--- src/rtl/fetch_pkg.sv ---
// Shared types and defaults for the instruction fetch front end.
package fetch_pkg;

    localparam int FETCH_ADDR_W = 8;
    localparam int FETCH_INST_W = 32;

    // Fetch FSM: HALT issues nothing, STREAM issues whenever there is room.
    typedef enum logic [0:0] {
        HALT   = 1'b0,
        STREAM = 1'b1
    } fetch_state_t;

    // One prefetch queue entry at the default widths.
    typedef struct packed {
        logic [FETCH_ADDR_W-1:0] pc;
        logic [FETCH_INST_W-1:0] inst;
    } fetch_entry_t;

endpackage

--- src/rtl/fetch_fifo.sv ---
// Circular prefetch buffer of {pc, inst} entries. Flush wins over push;
// a pop together with a flush leaves the buffer empty. DEPTH must be a
// power of two so the pointers wrap by natural overflow.
module fetch_fifo
    import fetch_pkg::*;
#(
    parameter int  DEPTH   = 2,
    parameter type entry_t = fetch_entry_t
) (
    input  logic                         clk,
    input  logic                         rst_n,
    input  logic                         push_i,
    input  entry_t                       push_data_i,
    input  logic                         pop_i,
    input  logic                         flush_i,
    output entry_t                       head_o,
    output logic [$clog2(DEPTH+1)-1:0]   count_o
);

    localparam int PTR_W = $clog2(DEPTH);
    localparam int CNT_W = $clog2(DEPTH+1);

    entry_t           mem_q [DEPTH];
    logic [PTR_W-1:0] rd_ptr_q, rd_ptr_d;
    logic [PTR_W-1:0] wr_ptr_q, wr_ptr_d;
    logic [CNT_W-1:0] count_q, count_d;
    logic             do_pop_s;
    logic             do_push_s;

    // A pop frees a slot in the same cycle, so push into a full buffer is fine then.
    always_comb begin
        do_pop_s  = pop_i & (count_q != {CNT_W{1'b0}});
        do_push_s = push_i & ((count_q != CNT_W'(DEPTH)) | do_pop_s);
    end

    // Next pointer / occupancy; a flush clears everything regardless of push/pop.
    always_comb begin
        rd_ptr_d = rd_ptr_q;
        wr_ptr_d = wr_ptr_q;
        count_d  = count_q;
        if (flush_i) begin
            rd_ptr_d = {PTR_W{1'b0}};
            wr_ptr_d = {PTR_W{1'b0}};
            count_d  = {CNT_W{1'b0}};
        end else begin
            if (do_pop_s) begin
                rd_ptr_d = rd_ptr_q + PTR_W'(1'b1);
            end else begin
                rd_ptr_d = rd_ptr_q;
            end
            if (do_push_s) begin
                wr_ptr_d = wr_ptr_q + PTR_W'(1'b1);
            end else begin
                wr_ptr_d = wr_ptr_q;
            end
            case ({do_push_s, do_pop_s})
                2'b10:   count_d = count_q + CNT_W'(1'b1);
                2'b01:   count_d = count_q - CNT_W'(1'b1);
                default: count_d = count_q;
            endcase
        end
    end

    // Pointer and occupancy registers.
    always_ff @(posedge clk or negedge rst_n) begin
        if (!rst_n) begin
            rd_ptr_q <= {PTR_W{1'b0}};
            wr_ptr_q <= {PTR_W{1'b0}};
            count_q  <= {CNT_W{1'b0}};
        end else begin
            rd_ptr_q <= rd_ptr_d;
            wr_ptr_q <= wr_ptr_d;
            count_q  <= count_d;
        end
    end

    // Entry storage; cleared on reset so the head reads as zero when empty.
    always_ff @(posedge clk or negedge rst_n) begin
        if (!rst_n) begin
            for (int i = 0; i < DEPTH; i++) begin
                mem_q[i] <= '0;
            end
        end else if (do_push_s && !flush_i) begin
            mem_q[wr_ptr_q] <= push_data_i;
        end
    end

    assign head_o  = mem_q[rd_ptr_q];
    assign count_o = count_q;

endmodule

--- src/rtl/fetch_unit.sv ---
// Instruction fetch front end: owns the fetch PC, issues single-cycle
// instruction-memory reads, and queues returned words for decode.
// Redirects flush the queue and drop any read still in flight.
module fetch_unit
    import fetch_pkg::*;
#(
    parameter int ADDR_W = FETCH_ADDR_W,
    parameter int INST_W = FETCH_INST_W,
    parameter int DEPTH  = 2
) (
    input  logic              clk,
    input  logic              rst_n,
    input  logic              fetch_en,
    output logic              imem_req,
    output logic [ADDR_W-1:0] imem_addr,
    input  logic [INST_W-1:0] imem_rdata,
    output logic              inst_valid,
    output logic [INST_W-1:0] inst_data,
    output logic [ADDR_W-1:0] inst_pc,
    input  logic              inst_ready,
    input  logic              redirect_valid,
    input  logic [ADDR_W-1:0] redirect_pc
);

    localparam int CNT_W = $clog2(DEPTH+1);

    typedef struct packed {
        logic [ADDR_W-1:0] pc;
        logic [INST_W-1:0] inst;
    } entry_t;

    fetch_state_t      state_q, state_d;
    logic [ADDR_W-1:0] fetch_pc_q, fetch_pc_d;
    logic [ADDR_W-1:0] inflight_pc_q, inflight_pc_d;
    logic              inflight_q, inflight_d;
    logic              squash_q, squash_d;

    logic              pop_s;
    logic              push_s;
    logic              issue_s;
    logic [CNT_W-1:0]  count_s;
    logic [CNT_W:0]    pending_s;
    entry_t            push_entry_s;
    entry_t            head_s;

    fetch_fifo #(
        .DEPTH   (DEPTH),
        .entry_t (entry_t)
    ) u_fifo (
        .clk         (clk),
        .rst_n       (rst_n),
        .push_i      (push_s),
        .push_data_i (push_entry_s),
        .pop_i       (pop_s),
        .flush_i     (redirect_valid),
        .head_o      (head_s),
        .count_o     (count_s)
    );

    // Handshake, response capture and issue decision. The slot count includes
    // the read in flight, and a pop this cycle frees a slot for a new read.
    always_comb begin
        pop_s             = (count_s != {CNT_W{1'b0}}) & inst_ready;
        push_s            = inflight_q & ~squash_q;
        push_entry_s.pc   = inflight_pc_q;
        push_entry_s.inst = imem_rdata;
        pending_s         = {1'b0, count_s}
                          + (CNT_W+1)'(inflight_q)
                          - (CNT_W+1)'(pop_s);
        issue_s           = (state_q == STREAM) & fetch_en & ~redirect_valid
                          & (pending_s < (CNT_W+1)'(DEPTH));
    end

    // FSM next state: fetch_en alone moves between HALT and STREAM.
    always_comb begin
        state_d = state_q;
        case (state_q)
            HALT: begin
                if (fetch_en) begin
                    state_d = STREAM;
                end else begin
                    state_d = HALT;
                end
            end
            STREAM: begin
                if (!fetch_en) begin
                    state_d = HALT;
                end else begin
                    state_d = STREAM;
                end
            end
            default: state_d = HALT;
        endcase
    end

    // Fetch PC, in-flight and squash tracking.
    always_comb begin
        fetch_pc_d    = fetch_pc_q;
        inflight_d    = inflight_q;
        inflight_pc_d = inflight_pc_q;
        squash_d      = squash_q;

        if (redirect_valid) begin
            fetch_pc_d = redirect_pc;
        end else if (issue_s) begin
            fetch_pc_d = fetch_pc_q + ADDR_W'(1'b1);
        end else begin
            fetch_pc_d = fetch_pc_q;
        end

        // A response always returns the cycle after its request, so any
        // outstanding read retires this cycle unless a new one replaces it.
        if (issue_s) begin
            inflight_d    = 1'b1;
            inflight_pc_d = fetch_pc_q;
        end else if (inflight_q) begin
            inflight_d    = 1'b0;
        end else begin
            inflight_d    = inflight_q;
        end

        // A read that outlives a redirect must be dropped when it returns;
        // one returning during the redirect is discarded by the flush itself.
        if (redirect_valid && inflight_d) begin
            squash_d = 1'b1;
        end else if (inflight_q) begin
            squash_d = 1'b0;
        end else begin
            squash_d = squash_q;
        end
    end

    // State registers with asynchronous reset.
    always_ff @(posedge clk or negedge rst_n) begin
        if (!rst_n) begin
            state_q       <= HALT;
            fetch_pc_q    <= {ADDR_W{1'b0}};
            inflight_pc_q <= {ADDR_W{1'b0}};
            inflight_q    <= 1'b0;
            squash_q      <= 1'b0;
        end else begin
            state_q       <= state_d;
            fetch_pc_q    <= fetch_pc_d;
            inflight_pc_q <= inflight_pc_d;
            inflight_q    <= inflight_d;
            squash_q      <= squash_d;
        end
    end

    assign imem_req   = issue_s;
    assign imem_addr  = fetch_pc_q;
    assign inst_valid = (count_s != {CNT_W{1'b0}});
    assign inst_data  = head_s.inst;
    assign inst_pc    = head_s.pc;

endmodule

--- config.mk ---
export PLATFORM = ihp-sg13g2
export DESIGN_NAME = fetch_unit
export DESIGN_NICKNAME = d
export VERILOG_FILES = /design/src/rtl/fetch_pkg.sv /design/src/rtl/fetch_fifo.sv /design/src/rtl/fetch_unit.sv
export SDC_FILE = /design/constraint.sdc
export NUM_CORES = 1
export LEC_CHECK = 0
export ABC_AREA = 1
export BUFFER_PORTS_ARGS = -buffer_cell sg13g2_buf_4
export CORE_MARGIN = 20
export CORE_UTILIZATION = 60
export DETAILED_ROUTE_END_ITERATION = 12
export GPL_TIMING_DRIVEN = 0
export PLACE_DENSITY = 0.94
export SLEW_MARGIN = 0
export SYNTH_ARGS = -nofsm -noshare
export SYNTH_HDL_FRONTEND = slang
export SYNTH_SLANG_ARGS = --single-unit
export TNS_END_PERCENT = 5
--- constraint.sdc ---
create_clock -name clk -period 1.9 [get_ports clk]
set_clock_uncertainty 0.1 [all_clocks]
set_input_delay 0.095 -clock clk [delete_from_list [all_inputs] [get_ports clk]]
set_output_delay 0.095 -clock clk [all_outputs]
set_load 0.005 [all_outputs]
# After elaboration in Yosys (flattened, before gate mapping)
# Cells that the tools add are included.
# word_totals
inputBits	45
out_inout_bits	50
register_bits	103
elab_cells	66
# op_classes
order_cmp	4
n_reduce_logical	10
n_mux	18
addsub	7
bitwise_logic	12
n_eq_ne	3
# op_table
cell	count
40-bit 2-to-1 mux	4
80-bit bitwise mux	1
40-bit demux with 1-bit select	1
8-bit 2-to-1 mux	2
2-bit nonzero test	5
8-bit by 1-bit adder with 8-bit output (second input constant)	1
1-bit 2-to-1 mux	8
1-bit AND	7
2-bit greater-or-equal comparator (second input constant)	2
1-bit NOT with 2-bit output	2
2-bit one-hot mux with 2 select lines	1
2-bit by 1-bit adder with 3-bit output	1
1-bit logical AND	3
3-bit by 2-bit < comparator with 1-bit output (second input constant)	1
3-bit nonzero test	1
3-bit by 1-bit subtractor with 3-bit output	1
1-bit adder (second input constant)	2
2-bit by 1-bit adder with 2-bit output (second input constant)	1
2-bit by 1-bit == test with 1-bit output (second input constant)	1
2-bit == test (second input constant)	1
2-bit by 1-bit < comparator with 1-bit output (second input constant)	1
2-bit 2-to-1 mux	1
2-bit inequality test (second input constant)	1
1-bit NOT	2
other kinds (3)	3

# Longest topological paths before layout
# Gate-level depths: netlist of the first run.
# logic_depth
ltp_word	8
depth_mapped	9

# Hierarchy
# Synthesis of the first run repeated with hierarchy kept, for this count alone.
# unflattened
hier_cells	482
hier_area_um2	9231.6
# modules_own_cells
module	n_inst	cells_each	area_each_um2	seq_area_each_um2
fetch_fifo	1	377	7631.4	4115.1
fetch_unit	1	105	1600.3	881.8

# Least setup slack after synthesis of the first run
# Ideal clock, no wire load.
# synth_path
path_type	register -> register
start	reg u_fifo.count_q[1] (netlist: u_fifo.count_o[1])
end	reg u_fifo.mem_q[36] in the netlist's numbering
t_required_ns	1.678
path_slack_ns	0.937
arrival_time_ns	0.741
path_stages_with_launch	6
n_path_buf	2
path_cell_list	dfrbpq_1 -> nand3_1 -> nand3_1 -> buf_4 -> buf_8 -> mux2_1
# synth_via
elab_chain_len	6
elab_cells_between_ends	7
cone_classes	1 x eq/ne; 4 x bitwise; 2 x reduce/logical
# synth_rtl
item	line_no	source
start, declared	fetch_fifo.sv:26	logic [CNT_W-1:0] count_q, count_d;
start signal, assigned	fetch_fifo.sv:69	count_q <= {CNT_W{1'b0}};
start signal, assigned	fetch_fifo.sv:73	count_q <= count_d;
2-bit nonzero test	fetch_fifo.sv:32, fetch_unit.sv:63	
1-bit AND	fetch_unit.sv:63	pop_s = (count_s != {CNT_W{1'b0}}) & inst_ready;
1-bit AND	fetch_fifo.sv:32	do_pop_s = pop_i & (count_q != {CNT_W{1'b0}});
1-bit OR (*)	fetch_fifo.sv:33	do_push_s = push_i & ((count_q != CNT_W'(DEPTH)) | do_pop_s);
1-bit AND (*)	fetch_fifo.sv:33	
1-bit logical AND (*)	fetch_fifo.sv:83	end else if (do_push_s && !flush_i) begin
end signal, assigned by index	fetch_fifo.sv:84	mem_q[wr_ptr_q] <= push_data_i;
end, declared	fetch_fifo.sv:23	entry_t mem_q [DEPTH];
# Mark *: on every way between the ends. The rest lies on a longest branch, timed or not.
# A chain may end at the register's enable or synchronous reset.

# Worst setup path after layout of the first run
# layout_path
start	in redirect_valid
end	reg u_fifo.mem_q[49] in the netlist's numbering
# layout_via
elab_chain_len	2
# layout_rtl
item	line_no	source
start, declared	fetch_unit.sv:21	input logic redirect_valid,
1-bit logical NOT	fetch_fifo.sv:83	
1-bit logical AND	fetch_fifo.sv:83	
# No other way between the ends.

==> results.yml, run 1 <==
finish:
  final_nets: 720
  design_area_um2: 11500
  layout-drive-gt1-share_pct: 23.1
  antenna_cells: 0
  final_cells: 683
  syn2layout_area_growth_pct: 33.3
  final_core_util_pct: 82.2
synth:
  yosys.cell_types.count: 24
  seq_area_frac_synth_pct: 57.9
  syn_avg_cell_area_um2: 18.2
  ys_seq_elements: 102
  synth.cell_area_um2: 8630
  synth_common_cells: "dfrbpq_1, nand2_1, o21ai_1, nor2_1"
  ys.warnings.count: 1
  yosysTopAreaCell: "dfrbpq_1"
  netlist_top_cells_area: "dfrbpq_1, mux2_1, nand2_1"
  synth.most_common_cell: "dfrbpq_1"
  syn_nets: 519
  synth_top_area_share_pct: 57.9
  ys.flop_type: "dfrbpq_1"
  syn_inst: 474
timing:
  post-route-period-util_pct: 90.1
  finalSetupTns_ns: 0
  max-slew-margin-rel_pct: 89.0
  tightest_slew_ns: 0.276
  period_needed_ns: 1.71
  maxSlewViolCount: 0
  hold_violations: 0
  rsz0062_at_grt: "false"
  setup_violations: 0
  max_freq_ghz: 0.584
  fanout_violations: 1
floorplan:
  fp.dieArea_um2: 25600
  rows: 31
  start_util_pct: 61.6
  die_w_um: 160
  num_io_pins: 95
  dieHeight_um: 160
  core-area_um2: 14000
  taps: 0
worst_setup_path:
  worstPathArrival_ns: 1.80
  critPathKind: "in2reg"
  crit_family: "buffers and inverters"
  required_ns: 1.98
  critPathMaxStageDelay_ns: 0.36
  cp-start-kind: "primary input"
  crit_fanout: 8
  path_buf_inv: 8
  crit_slowest_cell: "dlygate4sd3_1"
  crit_chain: "dlygate4sd3_1, buf_4, buf_2, buf_1, nor3_2, buf_8, buf_2, buf_8, buf_1, nor2_1, a21oi_1"
  cp-end-kind: "flip-flop"
global_routing:
  antenna_found_initial: 0
  overflow: 0
  grt_max_degree: 17
  grt_pass1_vias: 4351
  track_usage_pct: 11.4
  grt_first_pass_wirelength_um: 32600
worst_hold_path:
  hold_path_class: "in2reg"
power_and_ir_drop:
  irDropWorstVdd_mv: 5.18
  power_density_nw_per_um2: 609
  power.total_w: 0.00701
  power_leakage_nw: 276
routing:
  firstDrtPassIters: 5
  vias_per_cell: 6.36
  wl_per_cell_um: 31.0
  route.metal3.wl_um: 8010
  drt-total-wl_um: 21200
  drtIter0Drc: 382
  drc: 0
  wl_metal4_um: 1200
  antenna_left: 0
  wl_metal2_um: 11900
  vias: 4344
placement:
  numPortBuffers: 94
  gp_congestion: 0.520
  dp.cells: 609
  placed_area_um2: 10300
  dp_hpwl_um: 14100
run_status:
  outcome: "finished with violations"
  failed_checks: "max-fanout violations"
clock_tree:
  root_buffer: "buf_4"
  insertion_delay_ns: 0.34
  cts_setup_buffers: 0
  cts_tree: "built"
  cts_sinks: 102
  clockBufferDepth: 2
  numCtsBuffers: 17
  clk_pin_slew_ns: 0.04
  htreeDepth: 4
flow_run:
  max-cap-violations: 0
[cells in the final DEF (no fill, tap or decap), drive strengths merged]
cell         count
buf            178
dfrbpq         102
nand2           77
inv             63
nor2            53
o21ai           52
dlygate4sd3     47
a21oi           46
mux2            40
nand3           12
xnor2            3
a21o             3
nor3             3
nor2b            2
or2              1
a22oi            1
[layer usage]
metal	vias up	track usage [%]	part of all wire, %
Metal5	-	0	0.23
Metal4	5	0.406	5.7
Metal3	193	14.7	38
Metal2	2108	32.6	56
Metal1	2038	-	-
[registers in the layout, indices dropped and copies added (netlist names)]
signal / cells
inflight_q: 1
u_fifo.wr_ptr_q: 1
state_q: 1
inflight_pc_q: 8
u_fifo.mem_q: 80
u_fifo.rd_ptr_q: 1
imem_addr: 8
u_fifo.count_o: 2
[worst register-to-register path, stage by stage, from the launching register on]
cell      delay, ns
dfrbpq_1       0.23
inv_2          0.05
nand3_1        0.06
nand2_2        0.08
nor3_2         0.10
buf_8          0.10
buf_2          0.19
buf_8          0.13
buf_1          0.19
nor2_1         0.07
a21oi_1        0.15
[metrics by stage]
step	hold WS [ns]	setup slack [ns]
after floorplan	0.0272	0.937
after global placement	0.0912	0.827
after detailed placement	0.0927	0.173
after CTS	0.104	0.137
after global routing	0.0874	0.144
final	0.121	0.188
[timing repair]
action | in CTS | in global routing
setup endpoints to repair | 0 | 1
gates resized for setup | 0 | 1
hold endpoints to repair | 78 | 0
hold buffers | 47 | 0
[power by group]
| group | internal, W | switching [W] | total [W] |
|---|---|---|---|
| clock | 0.000653 | 0.000562 | 0.00121 |
| sequential | 0.00378 | 0.000267 | 0.00405 |
| combinational | 0.00100 | 0.000747 | 0.00175 |
[area by class of cell]
type | count | area, um^2
Multi-Input combinational cell | 293 | 2870
Buffer | 26 | 450
Inverter | 53 | 312
Clock inverter | 10 | 54.4
Timing Repair Buffer | 182 | 2430
Sequential cell | 102 | 5000
Fill cell | 448 | 2500
Clock buffer | 17 | 392
[final timing paths]
path / startpoint / end / slack, ns / depth (start not counted)
worst max register to register: u_fifo.count_o[0]$_DFFE_PN0P_ / u_fifo.mem_q[49]$_DFFE_PN0P_ / 0.28 / 10
worst min-delay path: fetch_en / state_q$_DFF_PN0_ / 0.12 / 2
worst min register to register: u_fifo.mem_q[27]$_DFFE_PN0P_ / u_fifo.mem_q[27]$_DFFE_PN0P_ / 0.20 / 2
worst max-delay path: redirect_valid / u_fifo.mem_q[49]$_DFFE_PN0P_ / 0.19 / 11
max in group asynchronous: rst_n / u_fifo.mem_q[22]$_DFFE_PN0P_ / 0.71 / 5
min in group asynchronous: rst_n / u_fifo.wr_ptr_q$_DFFE_PN0P_ / 0.38 / 3
[kinds of logic (layout without fill, tap and decap cells)]
| logic type | after synthesis | after routing | synth area share [%] |
|---|---|---|---|
| compound gates | 102 | 102 | 10.9 |
| xor+xnor | 3 | 3 | 0.505 |
| buf+inv | 79 | 288 | 8.83 |
| flops | 102 | 102 | 57.9 |
| mux | 40 | 40 | 8.41 |
| simple gates | 148 | 148 | 13.5 |
Note: power is estimated with default switching activity, not from simulation.
==> run 2, diff against run 1 <==
- CAP_MARGIN: not set -> 5
- CORE_UTILIZATION: 60 -> 45
- PLACE_DENSITY: 0.94 -> 0.74
- SYNTH_HIERARCHICAL: not set -> 1
==> run 2 against run 1 <==
Compared with the run above: count of clock-buffer cells in the layout is the same; first-iteration DRC count shrank 70%; critical path depth is the same; total power shrank 8.7%; final area grew 7.7%; cell count grew 0.73%; worst hold slack lost 0.066 ns; highest routed layer is now Metal4; non-clock buffer count shrank 4; global-route usage shrank 3.8 points; sequential cell count is the same; core utilization shrank 20 points; the flow still finishes with violations (max-fanout violations); routed wire length shrank 12%.
==> results.yml, run 2 <==
finish:
  final_common_cell: "dfrbpq_1"
  most-common-layout-cells: "dfrbpq_1, buf_4, o21ai_1"
  layout-drive-gt1-share_pct: 27.3
  final_nets: 725
  largest_register_ffs: 80
  regMostFlops: "u_fifo/mem_q"
  antenna_cells: 0
  syn2layout_area_growth_pct: 34.3
synth:
  synth_comb_area_leader: "simple AND/OR/NAND/NOR gates"
  yosysTopAreaCell: "dfrbpq_1"
  synthSimpleGateAreaFrac_pct: 14.4
  synth_xor_area_share_pct: 0.314
  ys_seq_elements: 102
  synth.most_common_cell: "dfrbpq_1"
  syn_inst: 482
  syn_nets: 527
  synth_common_cells: "dfrbpq_1, o21ai_1, nand2_1, inv_1, nand2_2"
  synth.cell_area_um2: 9230
  syn_avg_cell_area_um2: 19.2
  seq_area_frac_synth_pct: 54.1
  ys.flop_type: "dfrbpq_1"
  synth_compound_area_share_pct: 9.94
  synth_top_area_share_pct: 54.1
  ys.warnings.count: 4
  yosys-mux-area-fraction_pct: 7.86
  yosys.cell_types.count: 23
  netlist_top_cells_area: "dfrbpq_1, o21ai_1, buf_16"
routing:
  wl_per_cell_um: 26.9
  firstDrtPassIters: 4
  drt-total-wl_um: 18500
  antenna_left: 0
  vias: 3872
  wl_metal4_um: 268
  wl_metal2_um: 10300
  drtIter0Drc: 113
  vias_per_cell: 5.63
  drc: 0
  route.metal3.wl_um: 7990
clock_tree:
  clockBufferDepth: 2
  numCtsBuffers: 17
  clk_pin_slew_ns: 0.03
  htreeDepth: 4
  cts_sinks: 102
  cts_tree: "built"
  root_buffer: "buf_8"
  insertion_delay_ns: 0.29
timing:
  period_needed_ns: 1.77
  fanout_violations: 1
  max-slew-margin-rel_pct: 87.6
  finalSetupTns_ns: 0
  setup_violations: 0
  max_freq_ghz: 0.565
  rsz0062_at_grt: "false"
  maxSlewViolCount: 0
  post-route-period-util_pct: 93.1
  tightest_slew_ns: 0.311
  hold_violations: 0
floorplan:
  start_util_pct: 46.1
  taps: 0
  core-area_um2: 20000
  die_w_um: 183
  num_io_pins: 95
  dieHeight_um: 183
  rows: 37
  fp.dieArea_um2: 33600
global_routing:
  grt_pass1_vias: 4193
  overflow: 0
  grt_max_degree: 17
  track_usage_pct: 7.53
  grt_first_pass_wirelength_um: 28900
  antenna_found_initial: 0
worst_setup_path:
  crit_family: "buffers and inverters"
  cp-start-kind: "flip-flop"
  crit_chain: "inv_1, a21oi_1, nor3_2, nor2_2, nand2_2, buf_16, buf_4, buf_16, buf_1, nand2_2, o21ai_1"
  critPathKind: "reg2reg"
  path_buf_inv: 5
  crit_slowest_cell: "dfrbpq_1"
  worstPathArrival_ns: 1.82
  r2r_start: "u_fifo/count_o[0]$_DFFE_PN0P_"
  crit_start: "u_fifo/count_o[0]$_DFFE_PN0P_"
  required_ns: 1.95
  crit_fanout: 8
  critPathMaxStageDelay_ns: 0.25
  cp-end-kind: "flip-flop"
power_and_ir_drop:
  power.total_w: 0.00640
  power_density_nw_per_um2: 517
  power_leakage_nw: 593
  irDropWorstVdd_mv: 5.54
flow_run:
  max-cap-violations: 0
run_status:
  outcome: "finished with violations"
  failed_checks: "max-fanout violations"
placement:
  dp_hpwl_um: 13900
  numPortBuffers: 94
  gp_congestion: 0.530
worst_hold_path:
  hold_path_class: "in2async"
## run 2: final timing paths
kind	endpoint	slack, ns	depth (start not counted)
max reg2reg	u_fifo/mem_q[79]$_DFFE_PN0P_	0.13	11
min reg2reg	inflight_pc_q[6]$_DFFE_PN0P_	0.19	2
max	u_fifo/mem_q[79]$_DFFE_PN0P_	0.13	11
max in group asynchronous	u_fifo/mem_q[13]$_DFFE_PN0P_	0.96	5
min in group clk	inflight_pc_q[5]$_DFFE_PN0P_	0.07	6
min	u_fifo/mem_q[63]$_DFFE_PN0P_	0.05	2
## run 2: cell type report
type | count | area, um^2
Multi-Input combinational cell | 295 | 3010
Sequential cell | 102 | 5000
Clock buffer | 17 | 749
Timing Repair Buffer | 179 | 2360
Fill cell | 969 | 7610
Buffer | 25 | 882
Inverter | 60 | 347
Clock inverter | 10 | 54.4
## run 2: cells by family (layout without fill, tap and decap cells)
family / after synthesis / in the layout
flip-flops: 102 / 102
multiplexers: 40 / 40
buffers and inverters: 85 / 291
XOR/XNOR: 2 / 2
AND/OR/NAND/NOR: 152 / 152
AO/OA/AOI/OAI: 101 / 101
## run 2: report_power, final
part,internal (W),switching (W)
combinational,0.000577,0.000383
clock,0.00128,0.000634
sequential,0.00339,0.000146
## run 2: routing by layer
layer   vias to the layer above  global-route usage, %  share of wire (%)
Metal4                        0                      0                1.4
Metal1                     2054                      -                  -
Metal3                       51                   11.3                 43
Metal5                        -                      0                  0
Metal2                     1767                   19.8                 55
## run 2: what timing repair did
item / CTS / global route
setup buffers: 0 / 0
endpoints found under the hold margin: 73 / 0
gates resized for setup: 1 / 1
endpoints found under the setup margin: 33 / 28
hold buffers: 41 / 0
## run 2: through the flow
| stage | hold slack [ns] | instance area, um^2 | cells | worst slack (ns) | util (%) |
|---|---|---|---|---|---|
| 2_1_floorplan | 0.0272 | 9230 | 482 | 0.725 | - |
| 3_3_place_gp | 0.0907 | 10600 | 576 | 0.595 | 53.0 |
| 3_5_place_dp | 0.0922 | 10900 | 620 | -0.239 | 54.6 |
| 4_1_cts | 0.0543 | 12400 | 688 | 0.00905 | 61.9 |
| 5_1_grt | 0.0647 | 12400 | 688 | 0.0187 | 62.0 |
| 6_report | 0.0546 | 12400 | 688 | 0.130 | 62.0 |
==> run 3, diff against run 2 <==
- CTS_BUF_LIST: not set -> sg13g2_buf_8
- SLEW_MARGIN: 0 -> 5
- clock period: 1.9 -> 2 ns (I/O delays scaled with it)
==> run 3 against run 2 <==
Compared with the run above: non-clock buffer count unchanged; sequential power fell by 5%; fmax fell by 0.99%; count of clock-buffer cells in the layout did not move; the flow still finishes with violations (max-fanout violations); sequential share of layout area rose by 1.2 points; register-to-register slack improved by 0.08 ns; critical path depth stayed put; final area fell by 2.8%; via count is 0.13% lower; cell count unchanged; largest cell class unchanged.
==> results.yml, run 3 (synthesis results as in run 2) <==
floorplan:
  rows: 37
  num_io_pins: 95
  taps: 0
  dieHeight_um: 183
  start_util_pct: 46.1
  fp.dieArea_um2: 33600
  core-area_um2: 20000
  die_w_um: 183
global_routing:
  overflow: 0
  grt_first_pass_wirelength_um: 28400
  grt_max_degree: 17
  grt_pass1_vias: 4195
  track_usage_pct: 7.36
  antenna_found_initial: 0
worst_setup_path:
  crit_fanout: 8
  crit_start: "u_fifo/count_o[0]$_DFFE_PN0P_"
  worstPathArrival_ns: 1.78
  required_ns: 1.99
  critPathKind: "reg2reg"
  cp-end-kind: "flip-flop"
  critPathMaxStageDelay_ns: 0.25
  r2r_start: "u_fifo/count_o[0]$_DFFE_PN0P_"
  crit_family: "buffers and inverters"
  cp-start-kind: "flip-flop"
  crit_chain: "inv_1, a21oi_1, nor3_2, nor2_2, nand2_2, buf_16, buf_4, buf_16, buf_1, nand2_2, o21ai_1"
  regToRegSetupSlack_ns: 0.21
  path_buf_inv: 5
  crit_slowest_cell: "dfrbpq_1"
  worstReg2RegEnd: "u_fifo/mem_q[48]$_DFFE_PN0P_"
  reg2reg_depth: 11
clock_tree:
  insertion_delay_ns: 0.23
  clk_pin_slew_ns: 0.03
  clockBufferDepth: 2
  cts_sinks: 102
  root_buffer: "buf_8"
  cts_setup_buffers: 0
  numCtsBuffers: 17
  htreeDepth: 4
  cts_tree: "built"
timing:
  maxSlewViolCount: 0
  max-slew-margin-rel_pct: 88.1
  tightest_slew_ns: 0.298
  fanout_violations: 1
  post-route-period-util_pct: 89.4
  max_freq_ghz: 0.560
  setup_violations: 0
  rsz0062_at_grt: "false"
  finalSetupTns_ns: 0
  period_needed_ns: 1.79
  hold_violations: 0
routing:
  wl_per_cell_um: 26.5
  vias: 3867
  drc: 0
  vias_per_cell: 5.62
  drt-total-wl_um: 18200
  drtIter0Drc: 106
  antenna_left: 0
  firstDrtPassIters: 4
  wl_metal4_um: 229
  route.metal3.wl_um: 7980
  wl_metal2_um: 10000
finish:
  final_cells: 688
  syn2layout_area_growth_pct: 30.5
  final_nets: 725
  regMostFlops: "u_fifo/mem_q"
  layout-drive-gt1-share_pct: 27.3
  largest_register_ffs: 80
  final_common_cell: "dfrbpq_1"
  most-common-layout-cells: "dfrbpq_1, buf_4, o21ai_1"
  antenna_cells: 0
placement:
  numPortBuffers: 94
  gp_congestion: 0.530
  dp_hpwl_um: 13900
  dp.cells: 620
power_and_ir_drop:
  power_leakage_nw: 605
  irDropWorstVdd_mv: 6.93
  power_density_nw_per_um2: 448
worst_hold_path:
  hold_path_class: "in2async"
flow_run:
  max-cap-violations: 0
run_status:
  outcome: "finished with violations"
  failed_checks: "max-fanout violations"
## run 3: changes by cell type in the layout (fill, tap and decap cells not counted)
cell	previous run	this run
buf_16	34	18
buf_8	1	17
## run 3: metrics by stage
| stage | hold slack, ns | util, % | setup slack, ns | total power, W | instance area [um^2] |
|---|---|---|---|---|---|
| after floorplan | 0.0322 | - | 0.825 | 0.00376 | 9230 |
| after global placement | 0.0957 | 53.0 | 0.695 | 0.00419 | 10600 |
| after detailed placement | 0.0972 | 54.6 | -0.139 | 0.00425 | 10900 |
| after CTS | 0.124 | 60.2 | 0.104 | 0.00543 | 12000 |
| after global routing | 0.146 | 60.2 | 0.115 | 0.00561 | 12000 |
| final | 0.129 | 60.2 | 0.213 | 0.00540 | 12000 |
## run 3: metal layers
layer   track usage [%]  up-vias  part of all wire (%)
Metal2             19.0     1773                    55
Metal3             11.3       46                    44
Metal5                0        -                 0.038
Metal4                0        2                   1.3
Metal1                -     2046                     -
## run 3: repair_timing
item / 4_1_cts / 5_1_grt
gates resized for setup: 1 / 1
hold endpoints to repair: 73 / 0
hold buffers: 41 / 0
endpoints found under the setup margin: 33 / 7
## run 3: how the worst max path moves through the flow
stage | depth (start not counted) | to | slack, ns
after floorplan | 8 | u_fifo/mem_q[79]$_DFFE_PN0P_ | 0.83
after global placement | 8 | u_fifo/mem_q[57]$_DFFE_PN0P_ | 0.69
after detailed placement | 11 | u_fifo/mem_q[48]$_DFFE_PN0P_ | -0.14
after CTS | 11 | u_fifo/mem_q[48]$_DFFE_PN0P_ | 0.10
after global routing | 11 | u_fifo/mem_q[71]$_DFFE_PN0P_ | 0.12
final | 11 | u_fifo/mem_q[48]$_DFFE_PN0P_ | 0.21
## run 3: cell type report
| cell class | instances | area (um^2) |
|---|---|---|
| clock buffer | 17 | 401 |
| clock inverter | 10 | 54.4 |
| inverter | 60 | 347 |
| sequential | 102 | 5000 |
| buffer | 25 | 882 |
| multi-input combinational | 295 | 3010 |
| fill | 993 | 7960 |
| timing repair buffer | 179 | 2360 |
## run 3: report_power, final
group	internal, W	total (W)	switching [W]
clock network	0.000635	0.00114	0.000506
registers	0.00322	0.00335	0.000136
logic	0.000548	0.000909	0.000361
